`config.mk`:
```
export PLATFORM = ihp-sg13g2
export DESIGN_NAME = lcd_bus_sched
export DESIGN_NICKNAME = d
export VERILOG_FILES = /design/src/rtl/lcd_pkg.sv /design/src/rtl/lcd_init_rom.sv /design/src/rtl/lcd_bus_sched.sv
export SDC_FILE = /design/constraint.sdc
export NUM_CORES = 1
export LEC_CHECK = 0
export ABC_AREA = 1
export BUFFER_PORTS_ARGS = -buffer_cell sg13g2_buf_4
export CAP_MARGIN = 20
export CORE_MARGIN = 22
export CORE_UTILIZATION = 61
export CTS_CLUSTER_DIAMETER = 50
export DETAILED_ROUTE_END_ITERATION = 16
export MAX_ROUTING_LAYER = Metal4
export PLACE_DENSITY = 0.95
export SYNTH_ARGS = -nofsm -noshare
export SYNTH_HDL_FRONTEND = slang
export SYNTH_SLANG_ARGS = --single-unit
```
`constraint.sdc`:
```
create_clock -name iCLK -period 2.6 [get_ports iCLK]
set_clock_uncertainty 0.2 [all_clocks]
set_input_delay 0.26 -clock iCLK [delete_from_list [all_inputs] [get_ports iCLK]]
set_output_delay 0.26 -clock iCLK [all_outputs]
set_load 0.01 [all_outputs]
```
`src/rtl/lcd_pkg.sv`:
```
// rtl/lcd_pkg.sv - shared states, HD44780 opcodes and helpers for the LCD bus scheduler
package lcd_pkg;

  typedef enum logic [2:0] {
    PWRUP,
    INIT,
    IDLE,
    SETUP,
    ENHI,
    HOLD,
    WAIT
  } lcd_state_t;

  localparam logic [7:0] FUNC_SET_8B2L = 8'h38;
  localparam logic [7:0] DISP_ON       = 8'h0C;
  localparam logic [7:0] CLEAR         = 8'h01;
  localparam logic [7:0] ENTRY_INC     = 8'h06;

  localparam int INIT_LEN = 4;

  function automatic int max2(input int a, input int b);
    return (a > b) ? a : b;
  endfunction

  // Clear (0x01) and return-home (0x02/0x03) are the slow HD44780 instructions
  function automatic logic is_long_cmd(input logic rs, input logic [7:0] data);
    return !rs && ((data == 8'h01) || (data == 8'h02) || (data == 8'h03));
  endfunction

endpackage

```
`src/rtl/lcd_init_rom.sv`:
```
// rtl/lcd_init_rom.sv - HD44780 8-bit init command table
module lcd_init_rom
  import lcd_pkg::*;
(
  input  logic [1:0] idx,
  output logic [7:0] init_byte
);

  always_comb begin
    init_byte = FUNC_SET_8B2L;
    case (idx)
      2'd0: init_byte = FUNC_SET_8B2L;
      2'd1: init_byte = DISP_ON;
      2'd2: init_byte = CLEAR;
      2'd3: init_byte = ENTRY_INC;
      default: init_byte = FUNC_SET_8B2L;
    endcase
  end

endmodule

```
`src/rtl/lcd_bus_sched.sv`:
```
// rtl/lcd_bus_sched.sv - two-requester HD44780 write scheduler with power-up init sequence
module lcd_bus_sched
  import lcd_pkg::*;
#(
  parameter int EN_SETUP   = 4,
  parameter int EN_HIGH    = 12,
  parameter int EN_HOLD    = 4,
  parameter int WAIT_SHORT = 2000,
  parameter int WAIT_LONG  = 82000,
  parameter int POWERUP    = 750000
) (
  input  logic       iCLK,
  input  logic       iRST,
  input  logic       iREQ0,
  input  logic       iRS0,
  input  logic [7:0] iDATA0,
  output logic       oGNT0,
  input  logic       iREQ1,
  input  logic       iRS1,
  input  logic [7:0] iDATA1,
  output logic       oGNT1,
  output logic       oBUSY,
  output logic       oINIT_DONE,
  output logic [7:0] LCD_DATA,
  output logic       LCD_RS,
  output logic       LCD_RW,
  output logic       LCD_EN
);

  localparam int MAX_CNT = max2(max2(max2(EN_SETUP, EN_HIGH), max2(EN_HOLD, WAIT_SHORT)),
                                max2(WAIT_LONG, POWERUP));
  localparam int CW = $clog2(MAX_CNT + 1);

  lcd_state_t     state, state_n;
  logic [CW-1:0]  cnt, cnt_n;
  logic [1:0]     idx, idx_n;
  logic           prio, prio_n;
  logic           rs_q, rs_n;
  logic [7:0]     data_q, data_n;
  logic           gnt0_q, gnt0_n, gnt1_q, gnt1_n;
  logic           done_q, done_n;
  logic [7:0]     rom_byte;
  logic           cnt_last;
  logic           pick;

  lcd_init_rom u_rom (
    .idx       (idx),
    .init_byte (rom_byte)
  );

  // Each timed state is loaded with its length N on entry and leaves when the count reaches 1
  assign cnt_last = (cnt <= CW'(1));
  assign pick     = (iREQ0 && iREQ1) ? prio : iREQ1;

  always_ff @(posedge iCLK) begin
    if (iRST) begin
      state  <= PWRUP;
      cnt    <= CW'(POWERUP);
      idx    <= 2'd0;
      prio   <= 1'b0;
      rs_q   <= 1'b0;
      data_q <= 8'h00;
      gnt0_q <= 1'b0;
      gnt1_q <= 1'b0;
      done_q <= 1'b0;
    end else begin
      state  <= state_n;
      cnt    <= cnt_n;
      idx    <= idx_n;
      prio   <= prio_n;
      rs_q   <= rs_n;
      data_q <= data_n;
      gnt0_q <= gnt0_n;
      gnt1_q <= gnt1_n;
      done_q <= done_n;
    end
  end

  always_comb begin
    state_n = state;
    cnt_n   = cnt_last ? cnt : (cnt - CW'(1));
    idx_n   = idx;
    prio_n  = prio;
    rs_n    = rs_q;
    data_n  = data_q;
    gnt0_n  = 1'b0;
    gnt1_n  = 1'b0;
    done_n  = done_q;
    case (state)
      PWRUP: begin
        if (cnt_last) begin
          state_n = INIT;
          idx_n   = 2'd0;
        end
      end
      INIT: begin
        rs_n    = 1'b0;
        data_n  = rom_byte;
        state_n = SETUP;
        cnt_n   = CW'(EN_SETUP);
      end
      IDLE: begin
        if (iREQ0 || iREQ1) begin
          rs_n    = pick ? iRS1 : iRS0;
          data_n  = pick ? iDATA1 : iDATA0;
          gnt0_n  = !pick;
          gnt1_n  = pick;
          prio_n  = !pick;
          state_n = SETUP;
          cnt_n   = CW'(EN_SETUP);
        end
      end
      SETUP: begin
        if (cnt_last) begin
          state_n = ENHI;
          cnt_n   = CW'(EN_HIGH);
        end
      end
      ENHI: begin
        if (cnt_last) begin
          state_n = HOLD;
          cnt_n   = CW'(EN_HOLD);
        end
      end
      HOLD: begin
        if (cnt_last) begin
          state_n = WAIT;
          cnt_n   = is_long_cmd(rs_q, data_q) ? CW'(WAIT_LONG) : CW'(WAIT_SHORT);
        end
      end
      WAIT: begin
        if (cnt_last) begin
          if (done_q) begin
            state_n = IDLE;
          end else if (idx == 2'(INIT_LEN - 1)) begin
            state_n = IDLE;
            done_n  = 1'b1;
          end else begin
            idx_n   = idx + 2'd1;
            state_n = INIT;
          end
        end
      end
      default: state_n = PWRUP;
    endcase
  end

  assign oGNT0      = gnt0_q;
  assign oGNT1      = gnt1_q;
  assign oBUSY      = (state != IDLE);
  assign oINIT_DONE = done_q;
  assign LCD_DATA   = data_q;
  assign LCD_RS     = rs_q;
  assign LCD_RW     = 1'b0;
  assign LCD_EN     = (state == ENHI);

endmodule

```
# == Word level (Yosys, flattened, before mapping) ==
# Index checks and enable logic that the tools add are counted.
# op_classes
n_addsub,2
mul,0
n_div,0
order_cmp,1
n_eq_ne,21
shift,0
mux,31
bitwise,2
n_reduce_logical,17
# op_table
op,n
two-way mux 20 bit,5
case mux 20 bit (5 select lines),1
case mux 8 bit (4 select lines),1
case mux 3 bit (7 select lines),1
less-or-equal comparator 20 x 1 -> 1 bit (second input constant),1
subtractor 20 x 1 -> 20 bit (second input constant),1
two-way mux 3 bit,6
two-way mux 17 bit,1
equality test 8 x 2 -> 1 bit (second input constant),2
two-way mux 8 bit,2
case mux 8 bit (2 select lines),1
inequality test 2 bit (second input constant),7
two-way mux 2 bit,6
equality test 3 bit (second input constant),3
equality test 8 x 1 -> 1 bit (second input constant),1
equality test 3 x 2 -> 1 bit (second input constant),2
AND reduction 2 bit,3
AND reduction 6 bit,1
two-way mux 1 bit,5
AND reduction 5 bit,1
equality test 2 bit (second input constant),2
case mux 2 bit (2 select lines),1
nonzero test 2 bit,2
equality test 3 x 1 -> 1 bit (second input constant),1
other kinds (12),17
# totals
ff_bits,38
latch_bits,0
ram_bits,0
romBits,0
in_bits,22
mem_count,0

# == Longest topological paths before layout ==
# Gate-level depths: netlist of run 1.
# depth
depth_word,7
ltp_mapped,12
mapped_depth_nobuf,12

# == Hierarchy ==
# Synthesis of run 1 repeated with hierarchy kept, for this count alone.
# unflattened
hier_cells,301
hier_area_um2,4076.9
# by_module_without_submodules
mod,instances,cells_per_inst,area_per_inst_um2,seq_area_each_um2
lcd_bus_sched,1,291,3993.5,1861.6
lcd_init_rom,1,10,83.5,0.0

# == Least setup slack after synthesis of run 1 ==
# No wires, ideal clock.
# synth_path
path_type,register -> register
start,reg cnt[0]
end,reg cnt[10]
setup_time_ns,0.118
t_arrival_ns,0.988
t_required_ns,2.282
path_slack_ns,1.294
path_stages_with_launch,9
path_buffers,0
synth_period_minus_slack_ns,1.306
cell_sequence,dfrbpq_1 -> nor2_2 -> nand3_1 -> a21oi_2 -> nand2_2 -> inv_4 -> nand3_1 -> nand2b_1 -> nand2b_1
# synth_via
elab_chain_len,4
# synth_lines
element,line,text
start: declaration,lcd_bus_sched.sv:35,"logic [CW-1:0] cnt, cnt_n;"
start signal: assignment,lcd_bus_sched.sv:58,cnt <= CW'(POWERUP);
start signal: assignment,lcd_bus_sched.sv:68,cnt <= cnt_n;
subtractor 20 x 1 -> 20 bit or less-or-equal comparator 20 x 1 -> 1 bit (tied branches),"lcd_bus_sched.sv:81, lcd_bus_sched.sv:52",
two-way mux 20 bit,lcd_bus_sched.sv:81,cnt_n = cnt_last ? cnt : (cnt - CW'(1));
"two-way mux 20 bit, on equally long branches",-,
case mux 20 bit (5 select lines) (*),lcd_bus_sched.sv:89,case (state)
# Every way passes the cells marked *; elsewhere a longest branch is shown, timed or not.
# A chain may end at the register's enable or synchronous reset.

# == Worst setup path after layout of run 1 ==
# layout_path
start,reg cnt[6]
end,reg cnt[10]
# The elaborated chain is that of the path after synthesis.

==> results of run 1 <==
-- power breakdown --
part / switching [W] / internal, W
logic: 0.000385 / 0.000292
registers: 0.0000826 / 0.00100
clock network: 0.000137 / 0.000129
-- through the flow --
step / utilization [%] / instance area, um^2 / hold slack (ns) / power, W
5_1_grt: 77.5 / 4930 / 0.0539 / 0.00215
3_3_place_gp: 74.2 / 4720 / 0.0903 / 0.00173
6_report: 77.5 / 4930 / 0.0509 / 0.00203
3_5_place_dp: 74.2 / 4720 / 0.101 / 0.00176
4_1_cts: 77.2 / 4910 / 0.00849 / 0.00203
2_1_floorplan: - / 4200 / 0.0755 / 0.00153
-- metal layers --
metal / wire length (um) / vias up / track usage (%)
Metal4: 316 / 0 / 0.183
Metal2: 4500 / 867 / 20.3
Metal5: 0 / - / -
Metal3: 2870 / 46 / 9.76
Metal1: - / 1084 / -
-- cell type report --
cell class              count  area [um^2]  area share [%]
clock inverters             2         10.9           0.221
flip-flops and latches     38         1860            37.8
clock buffers               9          131            2.65
repair buffers             46          624            12.7
tie cells                  39          283            5.74
multi-input cells         207         1850            37.5
inverters                  29          169            3.42
-- worst register-to-register path: cells and delay by family (launching register included) --
kind,cells,stage delay (ns)
and+or+nand+nor,7,0.71
buffers and inverters,3,0.25
DFF,1,0.19
AOI/OAI and AO/OA,1,0.10
-- cells in the mapped netlist --
| cell | number |
|---|---|
| sg13g2_buf_2 | 2 |
| sg13g2_a21o_1 | 4 |
| sg13g2_a21oi_1 | 20 |
| sg13g2_o21ai_1 | 16 |
| sg13g2_nand2b_1 | 13 |
| sg13g2_inv_4 | 1 |
| sg13g2_xor2_1 | 1 |
| sg13g2_nor4_1 | 2 |
| sg13g2_tiehi | 1 |
| sg13g2_nand2_1 | 52 |
| sg13g2_inv_2 | 3 |
| sg13g2_nor2b_1 | 3 |
| sg13g2_or2_1 | 1 |
| sg13g2_inv_1 | 25 |
| sg13g2_nand3_1 | 25 |
| sg13g2_nand2_2 | 4 |
| sg13g2_nor2_1 | 32 |
| sg13g2_a21oi_2 | 2 |
| sg13g2_nor3_2 | 3 |
| sg13g2_dfrbpq_1 | 38 |
| sg13g2_tielo | 1 |
| sg13g2_a22oi_1 | 4 |
| sg13g2_buf_1 | 3 |
| sg13g2_nor3_1 | 9 |
| sg13g2_nor2b_2 | 1 |
| sg13g2_nor2_2 | 4 |
| sg13g2_nand3b_1 | 3 |
| sg13g2_and2_1 | 2 |
| sg13g2_xnor2_1 | 6 |
-- worst paths after layout --
kind | from | to | slack, ns | cells after the start
max reg2reg | cnt[6] | cnt[10] | 1.03 | 11
min reg2reg | cnt[15] | cnt[15] | 0.11 | 2
min | iRS0 | LCD_RS | 0.05 | 3
max | cnt[6] | cnt[10] | 1.03 | 11
-- state kept, by name, summed over array words and instances, names as in the netlist --
name	cells
state	3
LCD_RS	1
prio	1
oINIT_DONE	1
oGNT1	1
LCD_DATA	8
cnt	20
idx	2
oGNT0	1
-- timing repair --
action / in CTS / in global routing
hold buffers: 3 / 1
endpoints found under the setup margin: 0 / 0
endpoints found under the hold margin: 3 / 1
setup buffers: 0 / 0
-- logic make-up (layout without fill, tap and decap cells) --
logic type | after synthesis | in the layout | synth area share [%]
compound gates | 46 | 46 | 11.4
xor+xnor | 7 | 7 | 2.58
buf+inv | 34 | 86 | 5.30
flops | 38 | 38 | 47.3
other cells | 2 | 39 | 0.369
simple gates | 154 | 154 | 33.0
==> out/metrics.cfg, run 1 <==
[final_layout]
num-fill-cells = 282
area_growth_syn_to_layout_pct = 25.3
final-instance-count-excl-fill = 370
nets = 392
fraction_of_final_layout_cells_sized_beyond_drive_strength_1_pct = 16.8
layout.cells.most_common_list = sg13g2_nand2_1, sg13g2_buf_4, sg13g2_dfrbpq_1, sg13g2_tiehi, sg13g2_nor2_1
mostFrequentLayoutCell = sg13g2_nand2_1
n_antenna_cell = 0

[synthesis]
post_synth_inst_count = 281
synth-seq-area-share_pct = 47.3
post-synth-top-area-fraction_pct = 47.3
ys_ff_latch = 38
synthesis.area_mm2 = 0.00394
synthesized_area_per_cell_um2 = 14.0
synth_cell_types = 29
synthTopCellsByArea = sg13g2_dfrbpq_1, sg13g2_nand2_1, sg13g2_nor2_1
synth_warnings = 1
yosys.area.top_type = sg13g2_dfrbpq_1

[timing]
timing.slew.headroom_pct = 86.0
rsz_0062_raised_after_global_routing = no
setup_total_negative_slack_ns = 0
actual_slew_at_the_worst_max_slew_pin_ns = 0.351
fmax_mhz = 635
shortest_period_the_worst_path_allows_ns = 1.57
slew_viol_final = 0
drv_fanout = 0
postLayoutSetupSlackWorst_ns = 1.03
post-route-period-util_pct = 60.5
setup-violations-final = 0
finalHoldViolCount = 0

[drt]
drt.antenna.violating_nets = 0
route.vias.total = 1997
dr.pass1.iters = 4
totalWireLength_um = 7690
routed_length_per_instance_um = 20.8
drt_first_iter_violations = 121
post_drt_via_cell_ratio = 5.40
post-route-drc-count = 0

[critical_path]
timing.critical_path.required_ns = 2.51
cpPeakStageDelay_ns = 0.19
timing.critical_path.cells = inv_1, nand2b_1, nor2_1, nand2_1, a21oi_2, nand2_2, buf_1, inv_4, nand3_1, nand2b_1, nand2b_1
start_kind = register
cp_common_cell = sg13g2_nand2b_1
critPathCaptureType = register
critical_path.top_delay_family = simple AND/OR/NAND/NOR gates
critPathMaxFanout = 6
crit_slowest_cell = sg13g2_dfrbpq_1
crit_type = reg2reg
cp_num_buf_inv = 3
arrival_worst_endpoint_ns = 1.48

[placement]
routabilityCongestion = 0.624
cells_after_dpl = 355
pre_cts_setup_slack_ns = 0.948
port_buffers = 35
dpl.hpwl_um = 6120

[floorplan]
fp.dieArea_mm2 = 0.0155
dieWidth_um = 124
dieHeight_um = 124
core_area_mm2 = 0.00636
pin_count = 37
floorplan.initialDensity_pct = 61.8
placementRows = 21
well_tap_count = 0

[global_route]
global_route.overflow_total = 0
grt_pass1_vias = 1996
grt_antenna_before_repair = 0
pin_count_of_the_biggest_net_entering_global_routing = 9
grt_first_pass_wirelength_um = 12400
track_usage_pct = 10.1

[clock_network]
post_cts_resize_count = 0
cts.clk_slew.worst_paths_ns = 0.04
max-clock-path-buffers = 2
total_clock_sinks = 38
cts_tree = done
number_of_buffers_added_by_the_clock_tree_synthesis_step = 9
clockRootBuffer = sg13g2_buf_4
cts-htree-levels = 3
clk_latency_ns = 0.23

[run]
drv_cap = 0

[power_and_ir_drop]
irDropWorstVdd_uv = 4120
static-leakage-power_nw = 118
power-per-cell-area_mw_per_mm2 = 411

[outcome]
outcome = finished clean

[min_path]
worstHoldPathType = in2reg

Note: power is estimated with default switching activity, not from simulation.
==> run 2: changes to the inputs <==
--- a/config.mk
+++ b/config.mk
@@ -9,11 +9,11 @@
 export BUFFER_PORTS_ARGS = -buffer_cell sg13g2_buf_4
 export CAP_MARGIN = 20
 export CORE_MARGIN = 22
-export CORE_UTILIZATION = 61
+export CORE_UTILIZATION = 51
 export CTS_CLUSTER_DIAMETER = 50
 export DETAILED_ROUTE_END_ITERATION = 16
 export MAX_ROUTING_LAYER = Metal4
-export PLACE_DENSITY = 0.95
+export PLACE_DENSITY = 0.89
 export SYNTH_ARGS = -nofsm -noshare
 export SYNTH_HDL_FRONTEND = slang
 export SYNTH_SLANG_ARGS = --single-unit
==> constraint.sdc (replaced) <==
create_clock -name iCLK -period 1.3 [get_ports iCLK]
set_clock_uncertainty 0.2 [all_clocks]
set_input_delay 0.13 -clock iCLK [delete_from_list [all_inputs] [get_ports iCLK]]
set_output_delay 0.13 -clock iCLK [all_outputs]
set_load 0.01 [all_outputs]
==> run 2 against run 1 <==
  * Critical endpoint is now idx[0]
  * Critical path type unchanged
  * Routed wire length increased by 22%
  * Register-to-register slack lost 1.1 ns
  * Final cell count grew 17%
  * Power grew 120%
  * Via count increased by 19%
  * Sequential power increased by 100%
  * Global-route usage shrank 0.14 points
  * Setup slack lost 1.1 ns
  * Sequential share of layout area fell by 4.7 points
  * Non-clock buffer count grew 63
  * First-iteration DRC count grew 120%
  * Design area rose by 15%
  * The run now ends with setup timing unresolved
  * Largest cell class is now multi-input combinational cells
==> out/metrics.cfg, run 2 (synthesis gave the netlist of run 1 again) <==
[critical_path]
crit_type = reg2reg
start_kind = register
arrival_worst_endpoint_ns = 1.26
critPathMaxFanout = 5
timing.critical_path.required_ns = 1.20
r2r_worst_path_depth = 10
critPathCaptureType = register

[placement]
routabilityCongestion = 0.687
cells_after_dpl = 385
port_buffers = 35
pre_cts_setup_slack_ns = -0.0517
dpl.hpwl_um = 6300

[drt]
route.vias.total = 2377
dr.pass1.iters = 4
drt_first_iter_violations = 263
post-route-drc-count = 0
post_drt_via_cell_ratio = 5.49
totalWireLength_um = 9360
routed_length_per_instance_um = 21.6
drt.antenna.violating_nets = 0

[clock_network]
clockRootBuffer = sg13g2_buf_4
number_of_buffers_added_by_the_clock_tree_synthesis_step = 9
cts-htree-levels = 3
cts_tree = done
cts.clk_slew.worst_paths_ns = 0.04
total_clock_sinks = 38
clk_latency_ns = 0.23
max-clock-path-buffers = 2

[timing]
rsz_0062_raised_after_global_routing = yes
setup-violations-final = 9
drv_fanout = 0
postLayoutSetupSlackWorst_ns = -0.0600
whs_ns = 0.0384
setup_total_negative_slack_ns = -0.178
actual_slew_at_the_worst_max_slew_pin_ns = 0.192
slew_viol_final = 0
post-route-period-util_pct = 105
timing.slew.headroom_pct = 92.3
fmax_mhz = 735
finalHoldViolCount = 0
shortest_period_the_worst_path_allows_ns = 1.36

[floorplan]
dieWidth_um = 132
well_tap_count = 0
fp.dieArea_mm2 = 0.0174
dieHeight_um = 132
placementRows = 23
floorplan.initialDensity_pct = 51.8
core_area_mm2 = 0.00760
pin_count = 37

[final_layout]
area_growth_syn_to_layout_pct = 44.1
top_register = cnt
mostFrequentLayoutCell = sg13g2_buf_1
n_antenna_cell = 0
layout.cells.most_common_list = sg13g2_buf_1, sg13g2_nand2_1, sg13g2_buf_4, sg13g2_tiehi, sg13g2_dfrbpq_1
nets = 455
fraction_of_final_layout_cells_sized_beyond_drive_strength_1_pct = 24.0
final-instance-count-excl-fill = 433
max_reg_flops = 20
num-fill-cells = 329

[power_and_ir_drop]
static-leakage-power_nw = 164
design_power_total_w = 0.00454
power-per-cell-area_mw_per_mm2 = 801
irDropWorstVdd_uv = 7530

[global_route]
global_route.overflow_total = 0
grt_pass1_vias = 2217
grt_first_pass_wirelength_um = 13800
pin_count_of_the_biggest_net_entering_global_routing = 9
grt_antenna_before_repair = 0
track_usage_pct = 9.92

[min_path]
worstHoldPathType = in2reg
hold_depth = 5

[outcome]
failing_checks = setup timing
outcome = complete, but fails checks

[run]
drv_cap = 0

[run 2: changes by cell type in the layout (fill, tap and decap cells not counted), moves of 6 or more]
cell                  change
sg13g2_buf_1             +45
sg13g2_dfrbpq_1           -7
sg13g2_dfrbpq_2           +7
sg13g2_dlygate4sd3_1     +10
sg13g2_inv_1              -6
sg13g2_nand2_1            -7
sg13g2_nand2_2            +7
sg13g2_nor2_1             -9
sg13g2_nor2_2             +9
[run 2: layout make-up]
| class | count | area, um^2 | share of cell area (%) |
|---|---|---|---|
| Inverter | 29 | 187 | 3.30 |
| Sequential cell | 38 | 1870 | 33.1 |
| Multi-Input combinational cell | 207 | 1940 | 34.2 |
| Timing Repair Buffer | 109 | 1240 | 22.0 |
| Clock inverter | 2 | 10.9 | 0.192 |
| Tie cell | 39 | 283 | 4.99 |
| Clock buffer | 9 | 131 | 2.30 |
[run 2: power breakdown]
| group | internal [W] | switching (W) |
|---|---|---|
| registers | 0.00202 | 0.000170 |
| clock network | 0.000258 | 0.000279 |
| logic | 0.000877 | 0.000936 |
[run 2: critical path: stages, from the launching register on]
cell and delay (ns):
sg13g2_dfrbpq_2 0.19, sg13g2_inv_2 0.03, sg13g2_nand2b_1 0.08, sg13g2_nor2_2 0.07, sg13g2_nand2_2 0.08, sg13g2_a21oi_2 0.08, sg13g2_nand2_2 0.12, sg13g2_buf_1 0.11
sg13g2_nor2b_2 0.09, sg13g2_nand3_1 0.10, sg13g2_a21oi_1 0.09
[run 2: final timing paths]
path,to,start,slack [ns]
max,idx[0],cnt[6],-0.06
min,LCD_DATA[3],iDATA1[3],0.04
max reg2reg,idx[0],cnt[6],-0.06
min reg2reg,cnt[11],cnt[11],0.11
[run 2: per-stage QoR]
stage | utilization, % | instance area, um^2
2_1_floorplan | - | 4200
3_3_place_gp | 65.1 | 4950
3_5_place_dp | 65.1 | 4950
4_1_cts | 71.2 | 5410
5_1_grt | 74.7 | 5670
6_report | 74.7 | 5670
[run 2: per-layer routing]
layer | track usage (%) | up-vias | wire length, um
Metal4 | 0.242 | 0 | 793
Metal2 | 19.9 | 1049 | 5140
Metal1 | - | 1217 | -
Metal5 | - | - | 0
Metal3 | 9.66 | 111 | 3430
[run 2: what timing repair did]
item / in CTS / in global routing
endpoints found under the setup margin: 21 / 37
setup buffers: 8 / 17
resized for setup: 13 / 32
pin swaps: 5 / 14
endpoints found under the hold margin: 14 / 0
hold buffers: 14 / 0
==> run 3: changes to the inputs <==
--- a/config.mk
+++ b/config.mk
@@ -6,12 +6,12 @@
 export NUM_CORES = 1
 export LEC_CHECK = 0
 export ABC_AREA = 1
-export BUFFER_PORTS_ARGS = -buffer_cell sg13g2_buf_4
 export CAP_MARGIN = 20
 export CORE_MARGIN = 22
-export CORE_UTILIZATION = 51
-export CTS_CLUSTER_DIAMETER = 50
+export CORE_UTILIZATION = 56
+export CTS_CLUSTER_DIAMETER = 150
 export DETAILED_ROUTE_END_ITERATION = 16
+export DONT_BUFFER_PORTS = 1
 export MAX_ROUTING_LAYER = Metal4
 export PLACE_DENSITY = 0.89
 export SYNTH_ARGS = -nofsm -noshare
==> run 3 against run 2 <==
  * The run ends with hold timing, setup timing unresolved
  * Critical path depth is the same
  * Combinational power shrank 3%
  * Maximum frequency shrank 6.4%
  * Die area shrank 6.0%
  * Setup slack lost 0.092 ns
  * Largest power group unchanged
  * Worst hold slack lost 0.055 ns
  * Clock-buffer cell count is the same
==> out/metrics.cfg, run 3 (synthesis gave the netlist of run 1 again) <==
[run]
drv_cap = 0

[floorplan]
dieHeight_um = 128
fp.dieArea_mm2 = 0.0163
pin_count = 37
dieWidth_um = 128
well_tap_count = 0
placementRows = 21
core_area_mm2 = 0.00663
floorplan.initialDensity_pct = 59.4

[final_layout]
area_growth_syn_to_layout_pct = 37.3
num-fill-cells = 247
nets = 435
mostFrequentLayoutCell = sg13g2_buf_1
max_reg_flops = 20
layout.cells.most_common_list = sg13g2_buf_1, sg13g2_tiehi, sg13g2_nand2_1, sg13g2_dfrbpq_1
utilization_pct = 81.5
top_register = cnt
fraction_of_final_layout_cells_sized_beyond_drive_strength_1_pct = 19.6
n_antenna_cell = 0

[power_and_ir_drop]
design_power_total_w = 0.00452
power_frac_comb_pct = 39.0
internal_power_w = 0.00304
power.clock.fraction_pct = 12.1
power-per-cell-area_mw_per_mm2 = 837
power_switching_w = 0.00148
irDropWorstVdd_uv = 7820
static-leakage-power_nw = 117
switching_fraction_of_total_power_pct = 32.7
power_frac_seq_pct = 48.9

[drt]
dr_wl_metal3_um = 3420
metal2_length_um = 5570
drt_first_iter_violations = 239
post-route-drc-count = 0
dr.pass1.iters = 4
drt.antenna.violating_nets = 0
routed_length_per_instance_um = 26.2
totalWireLength_um = 10800
route.vias.total = 2464
metal4_length_um = 1830
post_drt_via_cell_ratio = 5.97
highest-signal-layer = Metal4

[critical_path]
worst_r2r_startpoint = cnt[2]
critPathCaptureType = register
worstSetupStartpoint = cnt[2]
cp_common_cell = sg13g2_buf_1
arrival_worst_endpoint_ns = 1.36
start_kind = register
crit_slowest_cell = sg13g2_dfrbpq_1
critPathMaxFanout = 4
crit_type = reg2reg
cpPeakStageDelay_ns = 0.19
r2r_worst_path_depth = 10
timing.critical_path.required_ns = 1.21
timing.critical_path.cells = inv_1, nand3_1, buf_4, buf_1, inv_4, buf_1, nand3b_1, buf_1, buf_1, a21oi_1
timing.rr.end = cnt[15]
setup_slack_of_the_most_critical_reg_to_reg_path_ns = -0.15

[clock_network]
number_of_buffers_added_by_the_clock_tree_synthesis_step = 9
cts_hold_buffers = 22
cts-htree-levels = 3
max-clock-path-buffers = 2
clk_latency_ns = 0.24
cts_tree = done
clockRootBuffer = sg13g2_buf_4
total_clock_sinks = 38
cts.clk_slew.worst_paths_ns = 0.04

[global_route]
global_route.overflow_total = 0
grt_antenna_before_repair = 0
grt_pass1_vias = 2338
pin_count_of_the_biggest_net_entering_global_routing = 12
grt_first_pass_wirelength_um = 15300
track_usage_pct = 12.0

[timing]
timing.slew.headroom_pct = 91.3
actual_slew_at_the_worst_max_slew_pin_ns = 0.219
shortest_period_the_worst_path_allows_ns = 1.45
slew_viol_final = 0
drv_fanout = 0
postLayoutSetupSlackWorst_ns = -0.152
finalHoldViolCount = 1
setup-violations-final = 26
fmax_mhz = 689
rsz_0062_raised_after_global_routing = yes
whs_ns = -0.0164
post-route-period-util_pct = 112

[min_path]
worstHoldPathType = in2reg
hold_path.startpoint = iREQ0
hold_depth = 4
hold_end = oGNT1

[placement]
routabilityCongestion = 0.599
dpl.hpwl_um = 6270
port_buffers = 0

[outcome]
failing_checks = hold timing, setup timing
outcome = complete, but fails checks

==> run 3: power by group through the flow <==
| stage | logic, W | registers (W) | clock network, W |
|---|---|---|---|
| after detailed placement | 0.00131 | 0.00220 | 0 |
| final | 0.00176 | 0.00221 | 0.000546 |
| after global routing | 0.00191 | 0.00223 | 0.000595 |
| after global placement | 0.00127 | 0.00218 | 0 |
| after CTS | 0.00146 | 0.00218 | 0.000537 |
| after floorplan | 0.000899 | 0.00217 | 0 |
==> run 3: routing by layer <==
metal / vias up / global-route usage, %
Metal5: - / -
Metal4: 0 / 1.76
Metal3: 190 / 10.7
Metal2: 1103 / 24.1
Metal1: 1171 / -
==> run 3: worst max path at each step <==
stage	slack (ns)	to	depth (start not counted)
2_1_floorplan	0.003	cnt[17]	10
3_3_place_gp	-0.07	cnt[10]	7
3_5_place_dp	-0.13	cnt[10]	7
4_1_cts	-0.03	cnt[9]	10
5_1_grt	-0.23	idx[0]	9
6_report	-0.15	cnt[15]	10
==> run 3: area by class of cell <==
class / count / area, um^2 / area share [%]
Clock buffer: 9 / 131 / 2.42
Clock inverter: 2 / 10.9 / 0.201
Inverter: 29 / 180 / 3.32
Multi-Input combinational cell: 207 / 1980 / 36.7
Sequential cell: 38 / 1870 / 34.6
Tie cell: 39 / 283 / 5.24
Timing Repair Buffer: 89 / 949 / 17.6
==> run 3: through the flow <==
| step | instances | TNS [ns] | setup WS [ns] | area, um^2 |
|---|---|---|---|---|
| floorplan | 318 | 0 | 0.00261 | 4200 |
| global placement | 355 | -0.178 | -0.0726 | 4500 |
| detailed placement | 355 | -1.09 | -0.132 | 4500 |
| CTS | 398 | -0.0906 | -0.0281 | 5140 |
| global route | 413 | -4.60 | -0.228 | 5410 |
| finish | 413 | -2.44 | -0.152 | 5410 |
==> run 3: what timing repair did <==
item,4_1_cts,5_1_grt
setup buffers,10,15
gates resized for setup,14,38
endpoints found under the setup margin,27,36
pin swaps,8,18
endpoints found under the hold margin,25,1
==> run 3: worst max-delay path, delay by kind of cell (launching register included) <==
| kind | cells | cell delay (ns) |
|---|---|---|
| AO/OA/AOI/OAI | 1 | 0.07 |
| buffers and inverters | 7 | 0.59 |
| flip-flops | 1 | 0.19 |
| AND/OR/NAND/NOR | 2 | 0.27 |
